## src/rtl/scan_frame_ctrl.sv

```systemverilog
// Row-scan timing and double-buffered 8x16 frame store
// for the LED matrix scan datapath.
module scan_frame_ctrl #(
    parameter int TICK_DIV  = 10000,
    parameter int BLANK_CYC = 500
) (
    input  logic        clock,
    input  logic        reset,
    input  logic        wr_valid,
    output logic        wr_ready,
    input  logic [2:0]  wr_row,
    input  logic [15:0] wr_data,
    input  logic        swap_req,
    output logic        swap_ack,
    output logic [7:0]  row_sel,
    output logic [15:0] col_data,
    output logic [2:0]  slot,
    output logic        blank,
    output logic        frame_sync
);

    localparam logic [23:0] DIV_LAST  = 24'(TICK_DIV - 1);
    localparam logic [23:0] BLANK_END = 24'(BLANK_CYC);

    logic [23:0] div_q, div_d;
    logic [2:0]  slot_q, slot_d;
    logic        pend_q, pend_d;

    logic [15:0] front_q [8];
    logic [15:0] back_q  [8];

    logic [7:0]  row_sel_q;
    logic [15:0] col_q;
    logic [2:0]  slot_out_q;
    logic        blank_q;
    logic        sync_q;
    logic        ack_q;

    logic wrap;
    logic boundary;
    logic blank_now;
    logic accept;
    logic do_copy;

    assign wrap      = (div_q == DIV_LAST);
    assign boundary  = wrap && (slot_q == 3'd7);
    assign blank_now = (div_q < BLANK_END);
    assign accept    = wr_valid && !pend_q;
    assign do_copy   = boundary && pend_q;

    assign wr_ready   = !pend_q;
    assign swap_ack   = ack_q;
    assign row_sel    = row_sel_q;
    assign col_data   = col_q;
    assign slot       = slot_out_q;
    assign blank      = blank_q;
    assign frame_sync = sync_q;

    // Next-state for the slot divider and the pending-swap flag.
    // A request seen while a swap is already pending merges into it,
    // including one arriving on the boundary that performs the copy.
    always_comb begin
        div_d  = wrap ? 24'd0 : div_q + 24'd1;
        slot_d = wrap ? slot_q + 3'd1 : slot_q;
        pend_d = pend_q;
        if (do_copy) begin
            pend_d = 1'b0;
        end else if (swap_req) begin
            pend_d = 1'b1;
        end
    end

    // Divider, slot counter and swap-pending state.
    always_ff @(posedge clock) begin
        if (reset) begin
            div_q  <= 24'd0;
            slot_q <= 3'd0;
            pend_q <= 1'b0;
        end else begin
            div_q  <= div_d;
            slot_q <= slot_d;
            pend_q <= pend_d;
        end
    end

    // Back buffer takes writes only while no swap is pending,
    // so a copy never races a write.
    always_ff @(posedge clock) begin
        if (reset) begin
            for (int i = 0; i < 8; i++) begin
                back_q[i] <= 16'd0;
            end
        end else if (accept) begin
            back_q[wr_row] <= wr_data;
        end
    end

    // Front buffer is replaced whole, only at a frame boundary.
    always_ff @(posedge clock) begin
        if (reset) begin
            for (int i = 0; i < 8; i++) begin
                front_q[i] <= 16'd0;
            end
        end else if (do_copy) begin
            for (int i = 0; i < 8; i++) begin
                front_q[i] <= back_q[i];
            end
        end
    end

    // Registered scan outputs decode the previous cycle's state.
    always_ff @(posedge clock) begin
        if (reset) begin
            row_sel_q  <= 8'd0;
            col_q      <= 16'd0;
            slot_out_q <= 3'd0;
            blank_q    <= 1'b1;
            sync_q     <= 1'b0;
            ack_q      <= 1'b0;
        end else begin
            row_sel_q  <= blank_now ? 8'd0 : (8'd1 << slot_q);
            col_q      <= blank_now ? 16'd0 : front_q[slot_q];
            slot_out_q <= slot_q;
            blank_q    <= blank_now;
            sync_q     <= boundary;
            ack_q      <= do_copy;
        end
    end

endmodule

```

## config.mk

```make
export PLATFORM = ihp-sg13g2
export DESIGN_NAME = scan_frame_ctrl
export DESIGN_NICKNAME = d
export VERILOG_FILES = /design/src/rtl/scan_frame_ctrl.sv
export SDC_FILE = /design/constraint.sdc
export NUM_CORES = 1
export LEC_CHECK = 0
export BUFFER_PORTS_ARGS = -buffer_cell sg13g2_buf_2
export CAP_MARGIN = 25
export CORE_UTILIZATION = 40
export CTS_CLUSTER_DIAMETER = 80
export DETAILED_ROUTE_END_ITERATION = 10
export GPL_ROUTABILITY_DRIVEN = 0
export PLACE_DENSITY = 0.56
export SLEW_MARGIN = 5
export SYNTH_ARGS = -nofsm -noshare
export SYNTH_HDL_FRONTEND = slang
export SYNTH_SLANG_ARGS = --single-unit
```

## constraint.sdc

```tcl
create_clock -name clock -period 1.7 [get_ports clock]
set_input_delay 0.17 -clock clock [delete_from_list [all_inputs] [get_ports clock]]
set_output_delay 0.17 -clock clock [all_outputs]
set_load 0.02 [all_outputs]
```

======== After elaboration in Yosys (flattened, before gate mapping) ========
Memories as Yosys holds them, arrays and structs flattened. A register that Yosys moved wholly into a read port is not among the register bits.
Cells that the tools add are included.
storage, ports and cells
  register bits ........................... 42
  bits in latches ......................... 0
  bits in writable memories ............... 256
  ROM bits ................................ 0
  bits of input ports ..................... 23
  output and inout port bits .............. 31
  word-level logic and storage cells ...... 51
  memories kept ........................... 2
cells by class
  $add $sub $neg .......................... 2
  $mul .................................... 0
  divide/modulo/power cells ............... 0
  $lt $le $gt $ge ......................... 1
  eq/ne operators ......................... 2
  shift operators ......................... 1
  multiplexer cells ....................... 19
  bitwise operators ....................... 8
  reductions and logical operators ........ 8
memory list
  name     words  bits a word  rd ports  clocked after memory_dff  wr ports  line  RTL
  back_q   8      16           8         0                         8         30    logic [15:0] back_q [8];
  front_q  8      16           1         1                         8         29    logic [15:0] front_q [8];
operators with widths
  operator                                                     number
  two-way mux 16 bit                                           9
  adder 24 x 1 -> 24 bit, second input constant                1
  equality test 24 x 14 -> 1 bit, second input constant        1
  less-than comparator 24 x 9 -> 1 bit, second input constant  1
  OR reduction 16 bit                                          1
  two-way mux 1 bit                                            9
  bitwise OR 1 bit                                             8
  left shift 1 x 3 -> 8 bit, first input constant              1
  OR reduction 2 bit                                           3
  adder 3 x 1 -> 3 bit, second input constant                  1
  equality test 3 bit, second input constant                   1
  logical AND 1 bit                                            3
  two-way mux 3 bit                                            1
  zero test 1 bit                                              1

======== Depth between registers and ports, before layout ========
Gate-level depths: netlist (run 1).
  depth in word-level cells ............... 7
  depth in mapped cells ................... 9
  mapped depth without buffers ............ 5

======== Worst setup path before layout (run 1) ========
OpenSTA, ideal clock, no wires.
  kind .................................... register to register
  from .................................... register div_q[15]
  to ...................................... memory front_q[3][0]
  library setup time ...................... 0.122 ns
  arrival time ............................ 1.136 ns
  required time ........................... 1.578 ns
  path slack .............................. 0.443 ns
  stages on the path, launching flop included .. 10
  buffers on the path ..................... 4
  period minus slack after synthesis ...... 1.257 ns
  cell sequence ........................... dfrbpq_1 buf_8 nor4_1 nand3_1 nor3_2 a21o_1 buf_8 buf_16 buf_8 o21ai_1
RTL lines
  element                 line  RTL
  start, declared         25    logic [23:0] div_q, div_d;
  start signal, assigned  80    div_q <= div_d;
  end, declared           29

==> results of run 1 <==
## stage by stage
stage	total power, mW	instance area, um2
5_1_grt	16.8	30600
4_1_cts	16.5	30600
6_report	16.4	30600
2_1_floorplan	10.4	28100
3_3_place_gp	10.5	28500
3_5_place_dp	10.5	28500
## power by group through the flow
stage / sequential, mW / clock (mW) / combinational [mW]
after detailed placement: 10.2 / 0 / 0.320
after global placement: 10.2 / 0 / 0.319
final: 10.1 / 5.96 / 0.326
after global routing: 10.1 / 6.32 / 0.372
after floorplan: 10.2 / 0 / 0.265
after CTS: 10.1 / 6.07 / 0.321
## final cells by class
type                       count  area (um2)  area share (%)
clock buffer                  50        2070            6.77
timing repair buffer         181        1690            5.53
tie                          314        2280            7.44
inverter                     136         740            2.42
multi-input combinational    810        8450            27.6
sequential                   314       15400            50.2
clock inverter                 1        5.44          0.0178
## layer usage
metal   routed length [um]  GRT usage, %
Metal2               23200          16.2
Metal3               19600          11.3
Metal4                 141        0.0409
Metal5                   0             0
## critical path, cell delays in order, from the launching register on
cell and delay [ns]:
dfrbpq_1 0.20, nor4_1 0.19, nand3_1 0.25, nor3_2 0.14, a21o_1 0.17, buf_1 0.18
buf_1 0.21, o21ai_1 0.09
## logic make-up (layout without fill, tap and decap cells)
family | Yosys count | in the layout | synth area share (%)
and+or+nand+nor | 478 | 478 | 15.2
AOI/OAI and AO/OA | 226 | 226 | 7.96
other | 1 | 314 | 0.0281
buffers and inverters | 247 | 368 | 7.68
DFF | 314 | 314 | 59.6
xor gates and xnor gates | 24 | 24 | 1.35
muxes | 82 | 82 | 8.24
## placed cells by master, fill, tap and decap left out
master,Yosys,final
or4_1,1,1
and2_1,13,13
o21ai_1,208,208
buf_16,1,41
tiehi,1,314
xnor2_1,14,14
buf_4,13,2
buf_1,50,81
dfrbpq_1,314,314
xor2_1,10,10
mux2_1,50,50
a21oi_1,17,17
nand2_1,223,223
nor3_2,1,1
nand3_1,7,7
nor4_1,11,10
buf_2,32,85
nand4_1,6,6
mux4_1,32,32
nor4_2,2,3
nor2b_2,1,1
nand2b_1,84,84
and3_1,2,2
nor2b_1,55,55
nor3_1,9,9
inv_1,136,137
buf_8,15,22
and4_1,1,1
or2_1,4,4
nor2_1,58,58
a21o_1,1,1
## worst max path at each step
stage | from | end | slack [ns] | depth (start not counted)
3_5_place_dp | div_q[14] | col_data[14] | 0.13 | 6
2_1_floorplan | div_q[15] | front_q[3][0] | 0.44 | 9
5_1_grt | div_q[14] | front_q[1][2] | 0.02 | 7
6_report | div_q[17] | front_q[5][2] | 0.14 | 7
4_1_cts | div_q[14] | col_data[13] | 0.12 | 6
3_3_place_gp | div_q[14] | col_data[14] | 0.18 | 6
## registers in the layout (all words and copies together) (netlist names)
register	cells
back_q	128
front_q	128
div_q	24
col_data	16
row_sel	8
slot	3
slot_q	3
blank	1
frame_sync	1
pend_q	1
swap_ack	1
==> flow_results.org, run 1 <==
** Detailed routing
- In the routed layout, each cell is associated on average with a via count of 5.21.
- Across all layers, the routed design uses 9412 vias.
- In the routed design, unresolved DRC markers number 0.
- In this run the remaining antenna-violating nets after routing total 0.
- Number of optimization iterations in the first detailed-route pass :: 4
- Routed wire length :: 42900 um
- Routed WL per cell :: 23.8 um
- Number of DRC markers in iteration 0 :: 338

** Global routing
- Largest net degree at the start of global routing :: 9
- The first global-routing pass estimated 67400 um of wire.
- Vias in the first global route :: 10200
- For this run the aggregate overflow at the end of global routing stands at 0.
- Number of antenna violations at the first check in global routing :: 0
- Gr usage total :: 6.78%

** Clocking
- Cell chosen for the clock root :: buf_8
- In this run, post-CTS repair resized a total of 0 instances.
- The clock net in this run drives a total of 314 sinks.
- Number of buffers created by CTS :: 49
- Count of hold buffers inserted by post-cts repair :: 0
- TritonCTS built the clock tree.
- The later pin in the worst-skew pair is clocked with a latency of 0.31 ns.
- Clock-pin slew was measured on the worst setup and hold paths at 0.03 ns.
- Once the clock tree was built, the setup fixing pass inserted 0 buffers.
- The H-tree was split into 3 levels.
- Longest Clk Path Bufs :: 3

** Power
- Per report_power, the combinational group accounts for 2.0% of the total.
- Portion of total power attributed to sequential cells :: 61.6%
- Per report_power, the clock group accounts for 36.4% of the total.
- Cell Int Power :: 14.1 mW
- The worst-case IR drop observed on VDD is 15.3 mV.
- Net switching share of the total power :: 14.2%
- For this design the ratio of total power to cell area is 535 mW/mm2.
- In this run the power spent charging and discharging nets is 2.32 mW.
- Summed over all cells, the static leakage comes to 2190 nW.

** Floorplanning
- For this configuration, the core starts out at a cell density of 40.8%.
- Inserted tap cell count :: 0
- Pin placement for this block handled 54 I/O pins.
- Chip Width :: 289 um
- Std cell rows :: 66
- The die covers 0.0835 mm2.
- After floorplanning, the core was sized to cover 0.0632 mm2.
- In this run the vertical extent of the chip is 289 um.

** Worst setup path
- Arrival time of data at the critical path endpoint :: 1.74 ns
- R2r endpoint :: front_q[5][2]
- Critical Path End Type :: flip-flop
- Along the worst path, the maximum fanout reaches 8.
- Number of cell instances on the worst register-to-register path :: 7
- Worst Path Required :: 1.89 ns
- Startpoint kind of the worst setup timing path :: flip-flop
- For flop-to-flop paths, the worst setup slack is 0.14 ns.
- R2r startpoint :: div_q[17]
- By startpoint and endpoint, the worst setup path is classified as reg2reg.

** Layout
- 0 antenna diodes ended up in the layout.
- Area Growth Syn to Fin :: 18.6%
- After the last flow step, the layout net total stands at 1829.
- Once layout is complete, the utilization of the core stands at 48.4%.
- Final-layout fill cell count :: 3631
- Once layout is complete, the cells apart from fillers number 1806.
- Share of cells above drive strength 1 :: 8.58%

** Job
- Max Cap Viol :: 0

** Synth
- Counting distinct cell types in the post-synthesis netlist gives 31.
- For this run, the register share of the synthesized area comes to 59.6%.
- In this run the mean area of a mapped cell was 18.8 um2.
- Top-count cell post-synth :: dfrbpq_1
- Number of instances in the synthesized netlist :: 1372
- Synth top cells by count :: dfrbpq_1 (314), nand2_1 (223), o21ai_1 (208), inv_1 (136), nand2b_1 (84)
- Yosys top cell area share :: 59.6%
- Post-synthesis cell area :: 0.0258 mm2
- For this run, the leading register cell type out of synthesis is dfrbpq_1.
- Flop and latch count out of synthesis :: 314
- Summed over all instances, the cell type with the most area after synthesis is dfrbpq_1.
- Yosys attributes the largest share of cell area to dfrbpq_1 (60%), o21ai_1 (7.3%), nand2_1 (6.3%).
- For this run, the number of Yosys warnings is 1.

** Timing
- Worst clock skew :: 0.00870 ns
- Count of endpoints failing setup in the final report :: 0
- Worst-case setup margin in the final layout :: 0.141 ns
- In the final timing run, aggregate negative setup slack is 0 ns.
- For the pin with the worst max-slew slack, the measured transition is 0.342 ns.
- Hold Worst Slack :: 0.0637 ns
- Number of slew-limit violations in the final report :: 0
- The max-fanout violation count came to 0.
- Based on the critical path, the design can be clocked at up to 641 MHz.
- Final Hold Viols :: 0
- In this run the tightest slew margin relative to its limit is 86.4%.
- Subtracting the final worst setup slack from the clock period gives 1.56 ns.
- The final critical path takes up 91.7% of the cycle.
- Setup repair after global routing missed its margin :: no

** Place
- At the placement stage, the worst setup path has a slack of 0.130 ns.
- Total placed cells including tap cells :: 1755
- Count of buffers from port buffering :: 53
- The wire-length estimate of the detail-placed layout is 31800 um.

** Min path
- In this run the worst hold path is classified as in2reg.
- The worst hold path passes through 3 cells.
- Endpoint of the worst hold-timing path :: pend_q
- Hold Path Origin :: swap_req

** Status
- Outcome :: finished, final reports clean
Note: power is estimated with default switching activity, not from simulation.
==> run 2: changes to the inputs <==
- ABC_AREA: unset -> 1
==> flow_results.org, run 2 <==
** Layout
- Area taken by multi-input logic gates :: 0.00662 mm2 (-22%)
- The total of fill cells in the finished design was 3265 (-10%).
- The ratio of cells with drive above 1 in the final layout is 10.2% (+1.6 points).
- The final cell utilization of the core is 51.0% (+2.5 points).
- Biggest registers after layout :: back_q (128), front_q (128), div_q (24)
- The total area of sequential cells was 0.0154 mm2 (unchanged).
- The count of inserted antenna diode cells was 0 (unchanged).
- Area Growth Syn to Fin :: 24.7%
- Layout Nets :: 1839 (+0.55%)
- Cell Count, Final, Fillers Out :: 1816 (+0.55%)
- Post-route cell area :: 0.0294 mm2 (-4.2%)
- Leaving out fill and tap cells, the most frequent cells in the layout are dfrbpq_1 (314), tiehi (314), nand2_1 (294).

** Detailed routing
- Routed Antenna Nets :: 0 (unchanged)
- The violation count after the first detailed-routing iteration came to 371 (+9.8%).
- The average routed wire per standard cell is 26.3 um (+11%).
- The total iterations of the first detailed-routing run is 4 (unchanged).
- The total wirelength of the detailed-routed design is 47700 um (+11%).
- Via count :: 9722 (+3.3%)
- # DRC :: 0 (unchanged)
- Average vias per placed instance :: 5.35 (+2.7%)

** Floorplanning
- The effective utilization at floorplan came to 40.9% (+0.044 points).
- Chip Width :: 278 um (-3.9%)
- The floorplan core area came to 0.0576 mm2 (-8.9%).
- Std cell rows :: 63 (-4.5%)
- The number of top-level pins is 54 (unchanged).
- Die area :: 0.0771 mm2 (-7.7%)
- Die extent in y :: 278 um (-3.9%)
- Inserted tap cell count :: 0 (unchanged)

** Synth
- Synth warnings :: 1 (unchanged)
- Per-instance average area after synthesis :: 17.7 um2 (-5.8%)
- The number of distinct standard cells referenced by the synthesized netlist was 26 (-16%).
- The number of instances in the synthesized netlist came to 1328 (-3.2%).
- Among all flip-flop cells after synthesis, the most frequent one is dfrbpq_1.
- Yosys attributes the largest share of cell area to dfrbpq_1 (65%), o21ai_1 (10%), nand2_1 (9.1%).
- The share of synthesized area occupied by flip-flops and latches is 65.3% (+5.7 points).
- The mapped cell area is 0.0235 mm2 (-8.8%).
- The post-synthesis sequential element count came to 314 (unchanged).
- Ranked by instance count, the synthesized netlist is headed by dfrbpq_1 (314), nand2_1 (295), o21ai_1 (270), inv_1 (188), nor2_1 (44).
- Top-count cell post-synth :: dfrbpq_1
- The biggest area contributor in the post-synthesis netlist is dfrbpq_1.
- Yosys top cell area share :: 65.3% (+5.7 points)

** Place
- Post-detailed-placement cell area :: 0.0271 mm2 (-5.2%)
- The half-perimeter wire length after detailed placement came to 35100 um (+10%).
- Count of buffers from port buffering :: 53 (unchanged)
- The post-placement cell count is 1759 (+0.23%).

** Worst setup path
- Worst Path Max Fanout :: 8 (unchanged)
- STA classifies the critical path startpoint as a flip-flop.
- Arrival time of data at the critical path endpoint :: 1.75 ns (about the same)
- Worst Path Required :: 1.89 ns (about the same)
- The worst setup path is of the reg2reg kind.
- Critical Path End Type :: flip-flop

** Clocking
- Longest Clk Path Bufs :: 3 (unchanged)
- H-tree lvl count :: 3 (unchanged)
- The clock input transition at the sequential cells of the worst setup and hold paths is 0.03 ns (about the same).
- The number of clock sinks was 314 (unchanged).
- Cell chosen for the clock root :: buf_8
- Source-to-sink clock delay at the later pin of the worst-skew pair :: 0.31 ns (about the same)
- Clock tree from TritonCTS :: built
- The number of buffers inserted during clock tree synthesis was 49 (unchanged).

** Power
- Worst VDD drop :: 14.6 mV (-4.6%)
- Power Dens Cells :: 561 mW/mm2 (+4.7%)
- Leakage power :: 1910 nW (-12%)

** Timing
- The slew at the pin closest to its max-slew limit came to 0.549 ns (+0.208 ns).
- The number of hold violations in the final report is 0 (unchanged).
- Pins over their fanout limit :: 0 (unchanged)
- Count of endpoints failing setup in the final report :: 0 (unchanged)
- Number of slew-limit violations in the final report :: 0 (unchanged)
- Setup repair after global routing could not meet its margin everywhere.
- The final clock period utilization by the worst path came to 91.8% (about the same).
- Slew headroom :: 78.1% (-8.3 points)
- Worst clock skew :: 0.0140 ns (+0.00532 ns)
- Tmin final :: 1.56 ns (+0.00135 ns)
- Max Clk Rate :: 641 MHz (about the same)

** Global routing
- The total overflow reported by the global router came to 0 (unchanged).
- Vias in the first global route :: 10100 (-0.59%)
- Largest net degree at the start of global routing :: 9 (unchanged)
- The number of antenna violations at the first check in global routing was 0 (unchanged).
- First-pass GRT wire length :: 71500 um (+6.2%)
- Gr usage total :: 8.13% (+1.4 points)

** Job
- Max Cap Viol :: 0 (unchanged)

** Status
- Outcome :: finished, final reports clean

** Min path
- Min-delay worst type :: in2reg
run 2: cell type report:
class                           count  area share, %
Multi-Input combinational cell    757           22.5
Inverter                          189           3.51
Sequential cell                   314           52.4
Tie cell                          314           7.76
Timing Repair Buffer              191           6.70
Clock inverter                      1         0.0185
Clock buffer                       50           7.06
run 2: cell families after synthesis:
logic type	synth area share [%]
AOI/OAI and AO/OA	14.4
xor gates and xnor gates	0.185
buffers and inverters	6.64
DFF	65.3
other	0.0308
and+or+nand+nor	13.4
run 2: layer usage:
metal | vias to the layer above | global-route usage (%) | routed length (um)
Metal4 | 0 | 0.0279 | 903
Metal2 | 4346 | 19.0 | 24400
Metal3 | 114 | 14.0 | 22400
Metal1 | 5262 | - | -
Metal5 | - | 0 | 0
run 2: where the power goes:
| group | internal [mW] | total [mW] | switching (mW) |
|---|---|---|---|
| registers | 10.1 | 10.1 | 0.0176 |
| logic | 0.105 | 0.384 | 0.279 |
| clock network | 3.88 | 5.98 | 2.10 |
| total | 14.1 | 16.5 | 2.39 |
run 2: timing repair:
action / 4_1_cts / 5_1_grt
pin swaps: 0 / 6
resized for setup: 1 / 29
hold buffers: 0 / 0
setup endpoints to repair: 1 / 127
setup buffers: 0 / 6
endpoints found under the hold margin: 0 / 0
run 2: metrics by stage:
step	TNS [ns]	worst slack [ns]	hold WS [ns]	power (mW)
2_1_floorplan	0	0.238	0.259	10.4
3_3_place_gp	0	0.0997	0.273	10.5
3_5_place_dp	0	0.0218	0.277	10.5
4_1_cts	0	0.0293	0.0314	16.5
5_1_grt	-0.455	-0.0244	0.0365	16.8
6_report	0	0.140	0.0510	16.5
run 2: path summary, 6_finish.rpt:
| kind | slack [ns] | from | end | depth (start not counted) |
|---|---|---|---|---|
| setup / recovery | 0.14 | div_q[5] | front_q[7][13] | 11 |
| setup reg to reg | 0.14 | div_q[5] | front_q[7][13] | 11 |
| hold reg to reg | 0.28 | back_q[2][4] | front_q[2][4] | 2 |
| hold / removal | 0.05 | reset | div_q[3] | 2 |
run 2: critical path, cell delays in order, from the launching register on:
cell	delay [ns]
dfrbpq_1	0.18
inv_1	0.05
nand4_1	0.17
nor4_2	0.16
nor2b_2	0.16
nand2_2	0.07
o21ai_1	0.13
and2_2	0.15
buf_8	0.10
buf_2	0.12
buf_8	0.10
o21ai_1	0.05
==> run 3: changes to the inputs <==
- CAP_MARGIN: 25 -> unset
- SLEW_MARGIN: 5 -> unset
- clock period: 1.7 -> 1.9 ns (I/O delays scaled with it)
==> flow_results.org, run 3 (same netlist as run 2, synthesis figures left out) <==
** Detailed routing
- Number of optimization iterations in the first detailed-route pass :: 4 (unchanged)
- Routed Antenna Nets :: 0 (unchanged)
- Routed wire length :: 48000 um (+0.49%)
- Average vias per placed instance :: 5.41 (+1.1%)
- Number of DRC markers in iteration 0 :: 415 (+12%)
- The post-route DRC violation count was 0 (unchanged).
- The average routed wire per standard cell was 26.6 um (+1.0%).
- Via count :: 9776 (+0.56%)

** Clocking
- Clock tree from TritonCTS :: built
- The clock input transition at the sequential cells of the worst setup and hold paths came to 0.03 ns (about the same).
- CTS Sinks :: 314 (unchanged)
- The number of levels the H-tree was split into is 3 (unchanged).
- Cell chosen for the clock root :: buf_8
- Source-to-sink clock delay at the later pin of the worst-skew pair :: 0.31 ns (about the same)
- The maximum buffer depth of the clock tree was 3 (unchanged).
- Number of buffers created by CTS :: 49 (unchanged)

** Timing
- Setup repair after global routing left no endpoint under its margin.
- The achievable clock frequency is 581 MHz (-9.4%).
- The largest clock skew in the final design was 0.00916 ns (-0.00485 ns).
- The number of hold violations in the final report came to 0 (unchanged).
- Pins over their fanout limit :: 0 (unchanged)
- Count of endpoints failing setup in the final report :: 0 (unchanged)
- The setup TNS is 0 ns (unchanged).
- The slew at the pin closest to its max-slew limit came to 0.572 ns (+0.0231 ns).
- Tmin final :: 1.72 ns (+0.161 ns)
- Portion of the clock cycle consumed by the worst path in the final layout :: 90.6% (-1.2 points)
- Number of slew-limit violations in the final report :: 0 (unchanged)
- Slew headroom :: 77.2% (-0.92 points)

** Place
- The half-perimeter wire length after detailed placement is 35000 um (-0.49%).
- The post-placement cell count came to 1753 (-0.34%).
- Count of buffers from port buffering :: 53 (unchanged)

** Global routing
- The number of antenna violations at the first check in global routing came to 0 (unchanged).
- The number of global-route vias before repair is 10300 (+1.9%).
- The maximum number of pins on one net before global-route repair was 9 (unchanged).
- First-pass GRT wire length :: 72800 um (+1.8%)
- Gr usage total :: 8.27% (+0.14 points)
- The total overflow reported by the global router came to 0 (unchanged).

** Floorplanning
- Std cell rows :: 63 (unchanged)
- The x dimension of the die came to 278 um (unchanged).
- Initial cell density of the core :: 40.9% (unchanged)
- The tap cell count is 0 (unchanged).
- Core Footprint :: 0.0576 mm2 (unchanged)
- The area of the die is 0.0771 mm2 (unchanged).
- The die outline height is 278 um (unchanged).
- Boundary Pins :: 54 (unchanged)

** Worst setup path
- Crit-path max cell delay :: 0.26 ns (+0.08 ns)
- The most critical setup path has its startpoint at div_q[0].
- Arrival time of data at the critical path endpoint :: 1.90 ns (+0.15 ns)
- The cell depth of the worst flop-to-flop path came to 9 (-2).
- R2r startpoint :: div_q[0]
- The maximum fanout encountered on the critical timing path came to 7 (-1).
- The number of logic stages on the critical path including buffering was 9 (-2).
- Startpoint kind of the worst setup timing path :: flip-flop
- STA classifies the critical path endpoint as a flip-flop.
- The minimum setup slack among reg-to-reg paths is 0.18 ns (+0.04 ns).
- Among all stages on the critical path, the largest delay is contributed by nand4_1.
- The data required time at the worst endpoint came to 2.08 ns (+0.19 ns).
- Worst-path cell chain :: nand2_2, nor3_2, nand4_1, buf_2, nor3_2, nand4_1, nor3_2, nand2_1, a21oi_1
- The buffers plus inverters on the worst setup path was 1 (-3).
- Classification of the worst setup path :: reg2reg
- In this design, the critical path's most frequently occurring cell is nor3_2.
- The kind of cell with the highest combined delay along the critical path is simple AND/OR/NAND/NOR gates.

** Layout
- Final core utilization :: 50.2% (-0.72 points)
- Biggest registers after layout :: back_q (128), front_q (128), div_q (24)
- The count of inserted antenna diode cells came to 0 (unchanged).
- Layout Nets :: 1829 (-0.54%)
- Share of cells above drive strength 1 :: 8.25% (-1.9 points)
- Cell Count, Final, Fillers Out :: 1806 (-0.55%)
- Compared with the post-synthesis result, the final layout area differs by 22.9%.
- Highest-count cells in the layout ignoring fill and taps :: dfrbpq_1 (314), tiehi (314), nand2_1 (295)

** Power
- The power per unit of standard cell area is 506 mW/mm2 (-9.7%).
- The relative contribution of the clock network to total power is 36.2% (about the same).
- Cell Int Power :: 12.5 mW (-11%)
- The reported net switching power was 2.16 mW (-9.8%).
- Leakage power :: 1920 nW (about the same)
- Worst VDD drop :: 10.0 mV (-31%)
- The overall power after layout was 14.6 mW (-11%).
- The sequential share of power was 61.6% (+0.3 points).
- The fraction of power spent switching nets is 14.7% (+0.19 points).
- Gate power share :: 2.2% (about the same)

** Job
- The number of max-cap violations came to 0 (unchanged).

** Min path
- The number of cells traversed by the worst hold path was 3 (+1).
- Hold Path Origin :: swap_req
- Min-delay worst type :: in2reg

** Status
- Outcome :: finished, final reports clean
## run 3: cell types whose count changed in the layout (fill, tap and decap cells not counted), moves of 2 or more
| cell | previous run | this run |
|---|---|---|
| buf_16 | 42 | 40 |
| inv_1 | 189 | 187 |
| inv_2 | 1 | 3 |
| buf_1 | 70 | 92 |
| buf_8 | 25 | 14 |
| buf_4 | 17 | 11 |
| buf_2 | 87 | 73 |
| nor2b_1 | 10 | 12 |
| nor2b_2 | 3 | 1 |
## run 3: per-stage QoR
| stage | hold slack [ns] | cell area (um2) | setup WS, ns |
|---|---|---|---|
| after floorplan | 0.259 | 25800 | 0.438 |
| after global placement | 0.270 | 26900 | 0.162 |
| after detailed placement | 0.273 | 26900 | 0.132 |
| after CTS | 0.0412 | 28900 | 0.109 |
| after global routing | 0.0477 | 28900 | 0.00820 |
| final | 0.0703 | 28900 | 0.179 |
## run 3: per-layer routing
metal	track usage, %	wire length (um)
Metal2	18.8	23700
Metal5	0	23
Metal4	0.106	817
Metal3	14.5	23400
## run 3: what timing repair did
action	CTS	global route
hold buffers	0	0
gates resized for setup	0	5
setup endpoints to repair	0	107
setup buffers	0	2
## run 3: worst min-delay path: cells and delay by family
| kind | cells | cell delay, ns |
|---|---|---|
| buffers and inverters | 2 | 0.10 |
| AO/OA/AOI/OAI | 1 | 0.05 |
## run 3: path summary, 6_finish.rpt
path,end
setup / recovery,div_q[22]
hold / removal,pend_q
setup reg to reg,div_q[22]
hold reg to reg,div_q[0]
## run 3: cell type report
class | count | area [um2]
fillers | 3331 | 28700
clock buffers | 49 | 2030
flip-flops and latches | 314 | 15400
repair buffers | 181 | 1610
tie cells | 314 | 2280
multi-input cells | 757 | 6590
inverters | 189 | 1030
clock inverters | 2 | 18.1
## run 3: power groups by stage
| stage | sequential [mW] | combinational (mW) | clock (mW) |
|---|---|---|---|
| finish | 9.03 | 0.316 | 5.30 |
| global route | 9.03 | 0.360 | 5.60 |
| CTS | 9.03 | 0.309 | 5.36 |
| detailed placement | 9.10 | 0.308 | 0 |
| global placement | 9.10 | 0.307 | 0 |
| floorplan | 9.10 | 0.179 | 0 |
